**config.mk**
```make
export PLATFORM = asap7
export DESIGN_NAME = mux_rr_arbiter
export DESIGN_NICKNAME = d
export VERILOG_FILES = /design/src/rtl/mux_arb_pkg.sv /design/src/rtl/rr_pick.sv /design/src/rtl/word_mux.sv /design/src/rtl/mux_rr_arbiter.sv
export SDC_FILE = /design/constraint.sdc
export NUM_CORES = 1
export LEC_CHECK = 0
export CORE_AREA = 1 1 39.1 39.3
export CORNER = WC
export DETAILED_ROUTE_END_ITERATION = 10
export DIE_AREA = 0 0 40.1 40.3
export DONT_BUFFER_PORTS = 1
export MAX_ROUTING_LAYER = M5
export PLACE_DENSITY = 0.48
export REMOVE_ABC_BUFFERS = 1
export SLEW_MARGIN = 0
export SYNTH_ARGS = -nofsm -noshare
export SYNTH_HDL_FRONTEND = slang
export SYNTH_SLANG_ARGS = --single-unit
```
**constraint.sdc**
```tcl
# times in ps, capacitances in fF
create_clock -name clk_i -period 1500 [get_ports clk_i]
set_clock_uncertainty 15 [all_clocks]
set_input_delay 225 -clock clk_i [delete_from_list [all_inputs] [get_ports clk_i]]
set_output_delay 225 -clock clk_i [all_outputs]
set_load 5 [all_outputs]
```
**src/rtl/mux_arb_pkg.sv**
```systemverilog
`default_nettype none
// ============================================================================
// Module      : mux_arb_pkg
// Description : Shared types and helpers for the round-robin mux arbiter.
// Revision    : 1.0 - initial release
// ============================================================================
package mux_arb_pkg;

    // Arbiter sequencing state: free to pick, or locked to one burst owner.
    typedef enum logic {
        ARB_IDLE   = 1'b0,
        ARB_LOCKED = 1'b1
    } arb_state_e;

    // Modulo-n increment; n is the requester count.
    function automatic int unsigned next_idx(input int unsigned idx, input int unsigned n);
        return (idx + 1 >= n) ? 0 : idx + 1;
    endfunction

endpackage : mux_arb_pkg
`default_nettype wire

```
**src/rtl/rr_pick.sv**
```systemverilog
`default_nettype none
// ============================================================================
// Module      : rr_pick
// Description : Combinational rotate-priority finder. Returns the first set
//               request bit searching ptr_i, ptr_i+1, ... modulo N.
// Revision    : 1.0 - initial release
// ============================================================================
module rr_pick #(
    parameter int SELECT_WIDTH = 5
) (
    input  logic [(2**SELECT_WIDTH)-1:0] req_i,
    input  logic [SELECT_WIDTH-1:0]      ptr_i,
    output logic                         found_o,
    output logic [SELECT_WIDTH-1:0]      idx_o
);
    localparam int N = 2**SELECT_WIDTH;

    // Walk the request vector starting at the pointer; index arithmetic wraps
    // naturally because N is a power of two.
    always_comb begin
        found_o = 1'b0;
        idx_o   = ptr_i;
        for (int k = 0; k < N; k++) begin
            if (!found_o && req_i[ptr_i + SELECT_WIDTH'(k)]) begin
                found_o = 1'b1;
                idx_o   = ptr_i + SELECT_WIDTH'(k);
            end
        end
    end

endmodule : rr_pick
`default_nettype wire

```
**src/rtl/word_mux.sv**
```systemverilog
`default_nettype none
// ============================================================================
// Module      : word_mux
// Description : 2**SELECT_WIDTH-input word multiplexer, one W-bit word per
//               input, selected by sel_i.
// Revision    : 1.0 - initial release
// ============================================================================
module word_mux #(
    parameter int SELECT_WIDTH = 5,
    parameter int DATA_WIDTH   = 5
) (
    input  logic [(2**DATA_WIDTH)-1:0] data_i [(2**SELECT_WIDTH)-1:0],
    input  logic [SELECT_WIDTH-1:0]    sel_i,
    output logic [(2**DATA_WIDTH)-1:0] data_o
);
    // Pure selection; no registering here.
    assign data_o = data_i[sel_i];

endmodule : word_mux
`default_nettype wire

```
**src/rtl/mux_rr_arbiter.sv**
```systemverilog
`default_nettype none
// ============================================================================
// Module      : mux_rr_arbiter
// Description : Round-robin burst arbiter in front of the word mux, with a
//               one-deep registered valid/ready output stage.
// Revision    : 1.0 - initial release
// ============================================================================
module mux_rr_arbiter
    import mux_arb_pkg::*;
#(
    parameter int SELECT_WIDTH = 5,
    parameter int DATA_WIDTH   = 5
) (
    input  logic                         clk_i,
    input  logic                         rst_i,
    input  logic [(2**SELECT_WIDTH)-1:0] req_valid_i,
    input  logic [(2**SELECT_WIDTH)-1:0] req_last_i,
    input  logic [(2**DATA_WIDTH)-1:0]   req_data_i [(2**SELECT_WIDTH)-1:0],
    output logic [(2**SELECT_WIDTH)-1:0] req_ready_o,
    output logic                         out_valid_o,
    input  logic                         out_ready_i,
    output logic [(2**DATA_WIDTH)-1:0]   out_data_o,
    output logic [SELECT_WIDTH-1:0]      out_src_o,
    output logic                         out_last_o,
    output logic                         busy_o
);
    localparam int unsigned N = 2**SELECT_WIDTH;
    localparam int          W = 2**DATA_WIDTH;

    arb_state_e                r_state_q,    w_state_d;
    logic [SELECT_WIDTH-1:0]   r_ptr_q,      w_ptr_d;
    logic [SELECT_WIDTH-1:0]   r_lock_idx_q, w_lock_idx_d;
    logic                      r_out_valid_q;
    logic [W-1:0]              r_out_data_q;
    logic [SELECT_WIDTH-1:0]   r_out_src_q;
    logic                      r_out_last_q;

    logic                      w_pick_found;
    logic [SELECT_WIDTH-1:0]   w_pick_idx;
    logic [SELECT_WIDTH-1:0]   w_grant_idx;
    logic                      w_can_accept;
    logic                      w_grant_en;
    logic                      w_xfer;
    logic                      w_xfer_last;
    logic [W-1:0]              w_mux_data;

    rr_pick #(
        .SELECT_WIDTH (SELECT_WIDTH)
    ) u_pick (
        .req_i   (req_valid_i),
        .ptr_i   (r_ptr_q),
        .found_o (w_pick_found),
        .idx_o   (w_pick_idx)
    );

    word_mux #(
        .SELECT_WIDTH (SELECT_WIDTH),
        .DATA_WIDTH   (DATA_WIDTH)
    ) u_mux (
        .data_i (req_data_i),
        .sel_i  (w_grant_idx),
        .data_o (w_mux_data)
    );

    // The output register can take a beat if empty or draining this cycle.
    assign w_can_accept = !r_out_valid_q || out_ready_i;
    assign w_grant_idx  = (r_state_q == ARB_LOCKED) ? r_lock_idx_q : w_pick_idx;
    // Reset gating keeps ready low for every cycle rst_i is high.
    assign w_grant_en   = !rst_i && w_can_accept &&
                          ((r_state_q == ARB_LOCKED) || w_pick_found);
    assign w_xfer       = w_grant_en && req_valid_i[w_grant_idx];
    assign w_xfer_last  = req_last_i[w_grant_idx];

    // One-hot ready toward the granted requester only.
    always_comb begin
        req_ready_o = '0;
        if (w_grant_en) begin
            req_ready_o[w_grant_idx] = 1'b1;
        end
    end

    // Burst sequencing: a non-last beat locks the grant, a last beat
    // releases it and advances the pointer past the served requester.
    always_comb begin
        w_state_d    = r_state_q;
        w_ptr_d      = r_ptr_q;
        w_lock_idx_d = r_lock_idx_q;
        if (w_xfer) begin
            if (w_xfer_last) begin
                w_state_d = ARB_IDLE;
                w_ptr_d   = SELECT_WIDTH'(next_idx(32'(w_grant_idx), N));
            end else begin
                w_state_d    = ARB_LOCKED;
                w_lock_idx_d = w_grant_idx;
            end
        end
    end

    // State and output stage registers; a refill wins over a drain.
    always_ff @(posedge clk_i) begin
        if (rst_i) begin
            r_state_q     <= ARB_IDLE;
            r_ptr_q       <= '0;
            r_lock_idx_q  <= '0;
            r_out_valid_q <= 1'b0;
            r_out_data_q  <= '0;
            r_out_src_q   <= '0;
            r_out_last_q  <= 1'b0;
        end else begin
            r_state_q    <= w_state_d;
            r_ptr_q      <= w_ptr_d;
            r_lock_idx_q <= w_lock_idx_d;
            if (w_xfer) begin
                r_out_valid_q <= 1'b1;
                r_out_data_q  <= w_mux_data;
                r_out_src_q   <= w_grant_idx;
                r_out_last_q  <= w_xfer_last;
            end else if (out_ready_i && r_out_valid_q) begin
                r_out_valid_q <= 1'b0;
            end
        end
    end

    assign out_valid_o = r_out_valid_q;
    assign out_data_o  = r_out_data_q;
    assign out_src_o   = r_out_src_q;
    assign out_last_o  = r_out_last_q;
    assign busy_o      = (r_state_q == ARB_LOCKED);

endmodule : mux_rr_arbiter
`default_nettype wire

```
### Word-level counts from Yosys, hierarchy flattened

Index checks and enable logic that the tools add are counted.

| cells by class | value |
|---|---|
| shifts and indexed selects | 0 |
| mux-type cells | 141 |
| add/subtract/negate cells | 32 |
| reductions and logical operators | 74 |
| bitwise operators | 1 |
| div/mod/pow operators | 0 |
| $lt $le $gt $ge | 35 |
| equal/unequal tests | 0 |
| multipliers | 0 |

Operator list:

| kind | number |
|---|---|
| less-than comparator 5 x 6 -> 1 bit (second input constant) | 33 |
| binary-select mux 1 bit (select 5 bit) | 34 |
| two-way mux 5 bit | 33 |
| binary-select mux 32 bit (select 5 bit) | 1 |
| adder 5 bit (second input constant) | 16 |
| two-way mux 1 bit | 70 |
| two-way mux 32 bit | 2 |
| adder 5 x 4 -> 5 bit (second input constant) | 8 |
| logical AND 1 bit | 36 |
| zero test 1 bit | 33 |
| adder 5 x 3 -> 5 bit (second input constant) | 4 |
| adder 5 x 2 -> 5 bit (second input constant) | 2 |
| adder 5 x 1 -> 6 bit (second input constant) | 1 |
| >= comparator 6 bit (second input constant) | 1 |
| adder 5 x 1 -> 5 bit (second input constant) | 1 |
| demux 1 bit (select 5 bit) | 1 |
| >= comparator 5 x 1 -> 1 bit (second input constant) | 1 |
| AND reduction 2 bit | 2 |
| logical OR 1 bit | 2 |
| nonzero test 2 bit | 1 |
| NOT 1 bit | 1 |

| storage, ports and cells | value |
|---|---|
| input bits | 1,091 |
| bits in read-only memories | 0 |
| memories kept | 0 |
| register bits | 50 |
| latch bits | 0 |
| bits in writable memories | 0 |

### Depth between registers and ports, before layout

| depth | value |
|---|---|
| depth after elaboration | 102 |
| mapped depth | 29 |
| depth with buffers taken out | 20 |

### Modules after synthesis

From an unflattened synthesis, not the netlist that was laid out.

| second synthesis, totals | value |
|---|---|
| cells, all modules | 2,922 |
| area, all modules | 302.010 um2 |

Modules (own cells, without submodules):

| module | instances | area each (um2) | cells each |
|---|---|---|---|
| word_mux | 1 | 164.215 | 1,632 |
| rr_pick | 1 | 86.853 | 831 |
| mux_rr_arbiter | 1 | 50.943 | 459 |

### Worst setup path before layout

No wires, ideal clock.

| path | value |
|---|---|
| kind | in2out |
| start | input port req_valid_i[17] |
| end | output port req_ready_o[10] |
| data arrival time | 1,283.0 ps |
| path buffers | 6 |
| setup slack | -23.0 ps |
| stages | 23 |
| required time | 1,260.0 ps |
| cells stage by stage | NAND2x1 -> OA211x2 -> OR3x1 -> AO33x2 -> OR2x2 -> BUFx3 -> AND5x2 -> AND5x2 -> AND2x2 -> BUFx2 -> OA211x2 -> OR3x1 -> AO21x1 -> AO21x1 -> AO21x1 -> AO221x1 -> NAND2x1 -> BUFx2 -> BUFx2 -> BUFx2 -> AND2x2 -> BUFx2 -> AND3x1 |

| between the ends | value |
|---|---|
| longest elaborated chain between the ends | 102 |
| elaborated cells between the ends (all ways) | 198 |
| classes of those cells | order compare: 2; mux: 131; reduce/logical: 65 |

Ends and longest elaborated chain:

| item | RTL line | RTL |
|---|---|---|
| start: declaration | mux_rr_arbiter.sv:16 | `input logic [(2**SELECT_WIDTH)-1:0] req_valid_i,` |
| binary-select mux 1 bit (select 5 bit) | rr_pick.sv:24 | `if (!found_o && req_i[ptr_i + SELECT_WIDTH'(k)]) begin` |
| two-way mux 1 bit (implied by the code) | rr_pick.sv:24 |  |
| two-way mux 1 bit | rr_pick.sv:24 |  |
| zero test 1 bit | rr_pick.sv:24 |  |
| logical AND 1 bit | rr_pick.sv:24 |  |
| two-way mux 1 bit | rr_pick.sv:24 |  |
| zero test 1 bit | rr_pick.sv:24 |  |
| logical AND 1 bit | rr_pick.sv:24 |  |
| (+86 left out) | - |  |
| logical AND 1 bit | rr_pick.sv:24 |  |
| two-way mux 5 bit | rr_pick.sv:24 |  |
| two-way mux 5 bit | mux_rr_arbiter.sv:67 | `assign w_grant_idx = (r_state_q == ARB_LOCKED) ? r_lock_idx_q : w_pick_idx;` |
| less-than comparator 5 x 6 -> 1 bit (implied by the code) / >= comparator 5 x 1 -> 1 bit (equally long branches) | mux_rr_arbiter.sv:78 | `req_ready_o[w_grant_idx] = 1'b1;` |
| logical AND 1 bit (implied by the code) | mux_rr_arbiter.sv:78 |  |
| two-way mux 1 bit (implied by the code) | mux_rr_arbiter.sv:78 |  |
| demux 1 bit (select 5 bit) | mux_rr_arbiter.sv:78 |  |
| two-way mux 32 bit (*) | mux_rr_arbiter.sv:77 | `if (w_grant_en) begin` |
| end: declaration | mux_rr_arbiter.sv:19 | `output logic [(2**SELECT_WIDTH)-1:0] req_ready_o,` |

Mark *: on every way between the ends. The rest lies on a longest branch, timed or not. The select of a mux whose other input is x is not followed.

### Worst setup path in the final report

| path | value |
|---|---|
| start | register r_ptr_q[1] |
| end | output port req_ready_o[6] |

| between the ends | value |
|---|---|
| longest elaborated chain between the ends | 102 |
| elaborated cells between the ends (all ways) | 229 |
| classes of those cells | add/sub: 31; order compare: 2; mux: 131; reduce/logical: 65 |

Ends and longest elaborated chain:

| item | RTL line | RTL |
|---|---|---|
| start: declaration | mux_rr_arbiter.sv:31 | `logic [SELECT_WIDTH-1:0] r_ptr_q, w_ptr_d;` |
| start signal: assignment | mux_rr_arbiter.sv:111 | `r_ptr_q <= w_ptr_d;` |
| branches (longest 101 deep; another with adder 5 x 1 -> 5 bit) | - |  |
| two-way mux 32 bit (*) | mux_rr_arbiter.sv:77 |  |

Every way passes the cells marked *. The select of a mux whose other input is x is not followed.

==> results_tabular.tex <==
\begin{tabular}{lr}
\hline
Metric & Value \\
\hline
\multicolumn{2}{l}{\textbf{Layout}} \\
\quad Most frequent cells in the layout & AND2x2, AO21x1, OA211x2 \\
\quad Layout fillers & 6,555 \\
\quad Area used by multi-input combinational logic & 273 um2 \\
\quad Diode insertion count for antenna repair & 0 \\
\quad Most common cell after layout, fill and taps aside & AND2x2 \\
\quad Layout Area Growth over Synthesis & 4.61\% \\
\quad Final \#Nets & 4,112 \\
\quad Share of cells above drive strength 1 & 0.477 \\
\quad Reg area & 14.7 um2 \\
\multicolumn{2}{l}{\textbf{Synthesis}} \\
\quad Synthesized area & 317 um2 \\
\quad Share of Yosys cell area claimed by the top area cell type & 0.148 \\
\quad Share of the yosys chip area belonging to registers & 0.0460 \\
\quad Dominant cell type by area after synthesis & AND2x2 \\
\quad Mean instance size in the synthesized netlist & 0.103 um2 \\
\quad Async SR Flop Fraction & 0 \\
\quad Main area contributors after synthesis & AND2x2, AO21x1, OA211x2 \\
\quad Most used DFF post-synth & DFFHQNx1 \\
\quad Count of synthesis-stage warnings from yosys & 1 \\
\quad Synthesized netlist cell count & 3,074 \\
\quad Flip-flop and latch count after synthesis & 50 \\
\quad Count of different cell masters after synthesis & 47 \\
\multicolumn{2}{l}{\textbf{Job}} \\
\quad Number of max-cap violations & 0 \\
\multicolumn{2}{l}{\textbf{STA}} \\
\quad RSZ-0062 raised after global routing & yes \\
\quad Highest Clock Rate & 676 MHz \\
\quad Actual transition at the worst max-transition pin & 257 ps \\
\quad Final setup violation count & 0 \\
\quad Number of max-slew violations in the final report & 0 \\
\quad Headroom to the max-slew limit & 0.197 \\
\quad Tmin final & 1480 ps \\
\quad Final Hold Viols & 0 \\
\quad Worst setup slack after layout & 20.5 ps \\
\quad Final cycle utilization of the critical path & 0.986 \\
\multicolumn{2}{l}{\textbf{Clock network}} \\
\quad Cell at the root of the clock tree & BUFx8 \\
\quad Total CTS buffers & 5 \\
\quad CTS tree & done \\
\quad Insertion delay to the later sink of the worst-skew pair & 80 ps \\
\quad Clock input transition at the sequential cells of the worst setup and hold paths & 33 ps \\
\quad \# clock sinks & 50 \\
\quad Level count of the clock H-tree & 2 \\
\quad Clock Path Buffers & 2 \\
\multicolumn{2}{l}{\textbf{Placement}} \\
\quad Input/output buffers & 0 \\
\quad Pre-CTS setup slack & 26.1 ps \\
\quad Post-detailed-placement half-perimeter wirelength & 15,500 um \\
\quad Routability cong. & 0.800 \\
\multicolumn{2}{l}{\textbf{Floorplanning}} \\
\quad Height of the die & 40.3 um \\
\quad Standard-cell rows & 141 \\
\quad Die Outline Area & 1620 um2 \\
\quad I/O pin total & 1,163 \\
\quad Die extent in x & 40.1 um \\
\quad Core footprint & 1450 um2 \\
\quad Initial Utilization & 0.219 \\
\multicolumn{2}{l}{\textbf{Detailed routing}} \\
\quad Number of iterations in the first detailed-routing pass & 5 \\
\quad Wire per inst & 5.46 um \\
\quad Remaining antenna violation count after routing & 0 \\
\quad Total via count in the routed design & 34,300 \\
\quad Iteration-0 DRC count of the detailed router & 1,198 \\
\quad Vias per inst & 10.2 \\
\quad DRC Markers & 0 \\
\quad Detailed-route wire length & 18,400 um \\
\multicolumn{2}{l}{\textbf{Worst setup path}} \\
\quad Critical Path RT & 1260 ps \\
\quad Setup slack on the worst flop-to-flop path & 32 ps \\
\quad Reg-to-reg critical path startpoint & r\_ptr\_q[1] \\
\quad Startpoint types & register \\
\quad Setup crit end kind & primary output \\
\quad CP Class & reg -> out \\
\quad Crit Reg-Reg Endpoint & out\_data\_o[10] \\
\quad Endpoint arrival time on the critical path & 1240 ps \\
\quad Crit Path Max Fanout & 12 \\
\quad Count of cells along the worst register-to-register path & 26 \\
\multicolumn{2}{l}{\textbf{Hold path}} \\
\quad Terminating pin of the worst hold path & out\_data\_o[9] \\
\quad Worst Hold Path Cells & 2 \\
\quad Hold Startpoint & out\_data\_o[9] \\
\quad Class of the most critical hold timing path & reg -> reg \\
\multicolumn{2}{l}{\textbf{Global route}} \\
\quad Pin count of the biggest net entering global routing & 67 \\
\quad Wire length of the first global-routing pass & 23,600 um \\
\quad Overall Global Routing Usage & 0.166 \\
\quad Leftover overflow at the end of global routing & 0 \\
\quad Via count of the first global-routing pass & 29,400 \\
\multicolumn{2}{l}{\textbf{Status}} \\
\quad Result of the run & finished clean \\
\hline
\end{tabular}
==> layout make-up <==
class                           instances  share of cell area
Clock buffer                            7             0.00347
Clock inverter                          1            0.000308
Inverter                              151              0.0201
Multi-Input combinational cell       2540               0.822
Sequential cell                        50              0.0442
Tap cell                              353              0.0311
Timing Repair Buffer                  273              0.0784
==> repair_timing <==
action                                  4_1_cts  5_1_grt
setup buffers                                26       20
pin swaps                                     2       10
gates resized for setup                      27       46
endpoints found under the setup margin       32       34
hold buffers                                  0        0
cloned                                        0        3
==> metrics by stage <==
step	area, um2	hold WS, ps	utilization	TNS, ps	cells
2_1_floorplan	292	81.7	-	-195277	2741
3_3_place_gp	323	85.7	0.223	0	3318
3_5_place_dp	323	84.9	0.223	0	3318
4_1_cts	327	86.8	0.226	0	3352
5_1_grt	332	91.1	0.229	-9.94	3375
6_report	332	85.8	0.229	0	3375
==> metal layers <==
layer  global-route usage  routed length (um)
M2                  0.272                6290
M3                  0.244                8120
M4                 0.0658                2800
M5                 0.0445                1230
M6                      -                   0
M7                      -                   0
==> registers in the layout (all words and copies together), names as in the netlist <==
register      cells
out_valid_o       1
busy_o            1
r_ptr_q           5
r_lock_idx_q      5
out_src_o         5
out_data_o       32
out_last_o        1
==> critical path, stage by stage (launching register included) <==
cell and delay [ps]:
DFFHQNx3 138, BUFx3 47, BUFx8 47, NAND2x1 25
OA211x2 54, OA33x2 55, AO21x1 59, AND2x2 55
AND3x1 46, BUFx2 41, AND4x1 63, AND3x1 54
BUFx2 52, AND2x2 38, OR3x1 22, AO21x1 26
AO21x1 31, AO21x1 28, AO221x1 59, AND3x1 56
BUFx3 50, AND3x1 60, BUFx6f 36
==> how the worst max path moves through the flow <==
stage | end | cells after the start | from | slack, ps
2_1_floorplan | r_ptr_q[0] | 18 | r_ptr_q[1] | -2600
3_3_place_gp | out_data_o[0] | 24 | r_ptr_q[2] | 36
3_5_place_dp | out_data_o[11] | 22 | r_ptr_q[2] | 26
4_1_cts | req_ready_o[6] | 22 | r_ptr_q[1] | 4
5_1_grt | req_ready_o[27] | 21 | r_ptr_q[1] | -4
6_report | req_ready_o[6] | 22 | r_ptr_q[1] | 20
==> kinds of logic (layout without fill, tap and decap cells) <==
| family | count (synthesis) | in the layout | share of synthesized area |
|---|---|---|---|
| xor+xnor | 42 | 42 | 0.0213 |
| simple gates | 1113 | 1113 | 0.322 |
| compound gates | 1385 | 1385 | 0.510 |
| buf+inv | 484 | 432 | 0.101 |
| flops | 50 | 50 | 0.0460 |
==> cells in the mapped netlist (all sizes together) (5+ instances only) <==
master	instances
AND2	537
AOI211	74
OR5	11
OR3	203
AOI221	20
OA21	152
OA211	307
OR4	35
AND3	94
AOI22	10
NAND2	102
AO22	83
XNOR2	39
INV	151
OA33	18
AO32	24
NAND3	5
OR2	26
AOI21	17
OAI21	99
AND5	13
AO21	412
NOR2	30
AO33	5
DFFHQN	50
AO211	7
BUF	333
NOR3	27
AND4	30
AO221	143
Power is left out: the tool's default activity adds up to more than one toggle a clock period on the data nets, which glitch-free logic cannot reach.
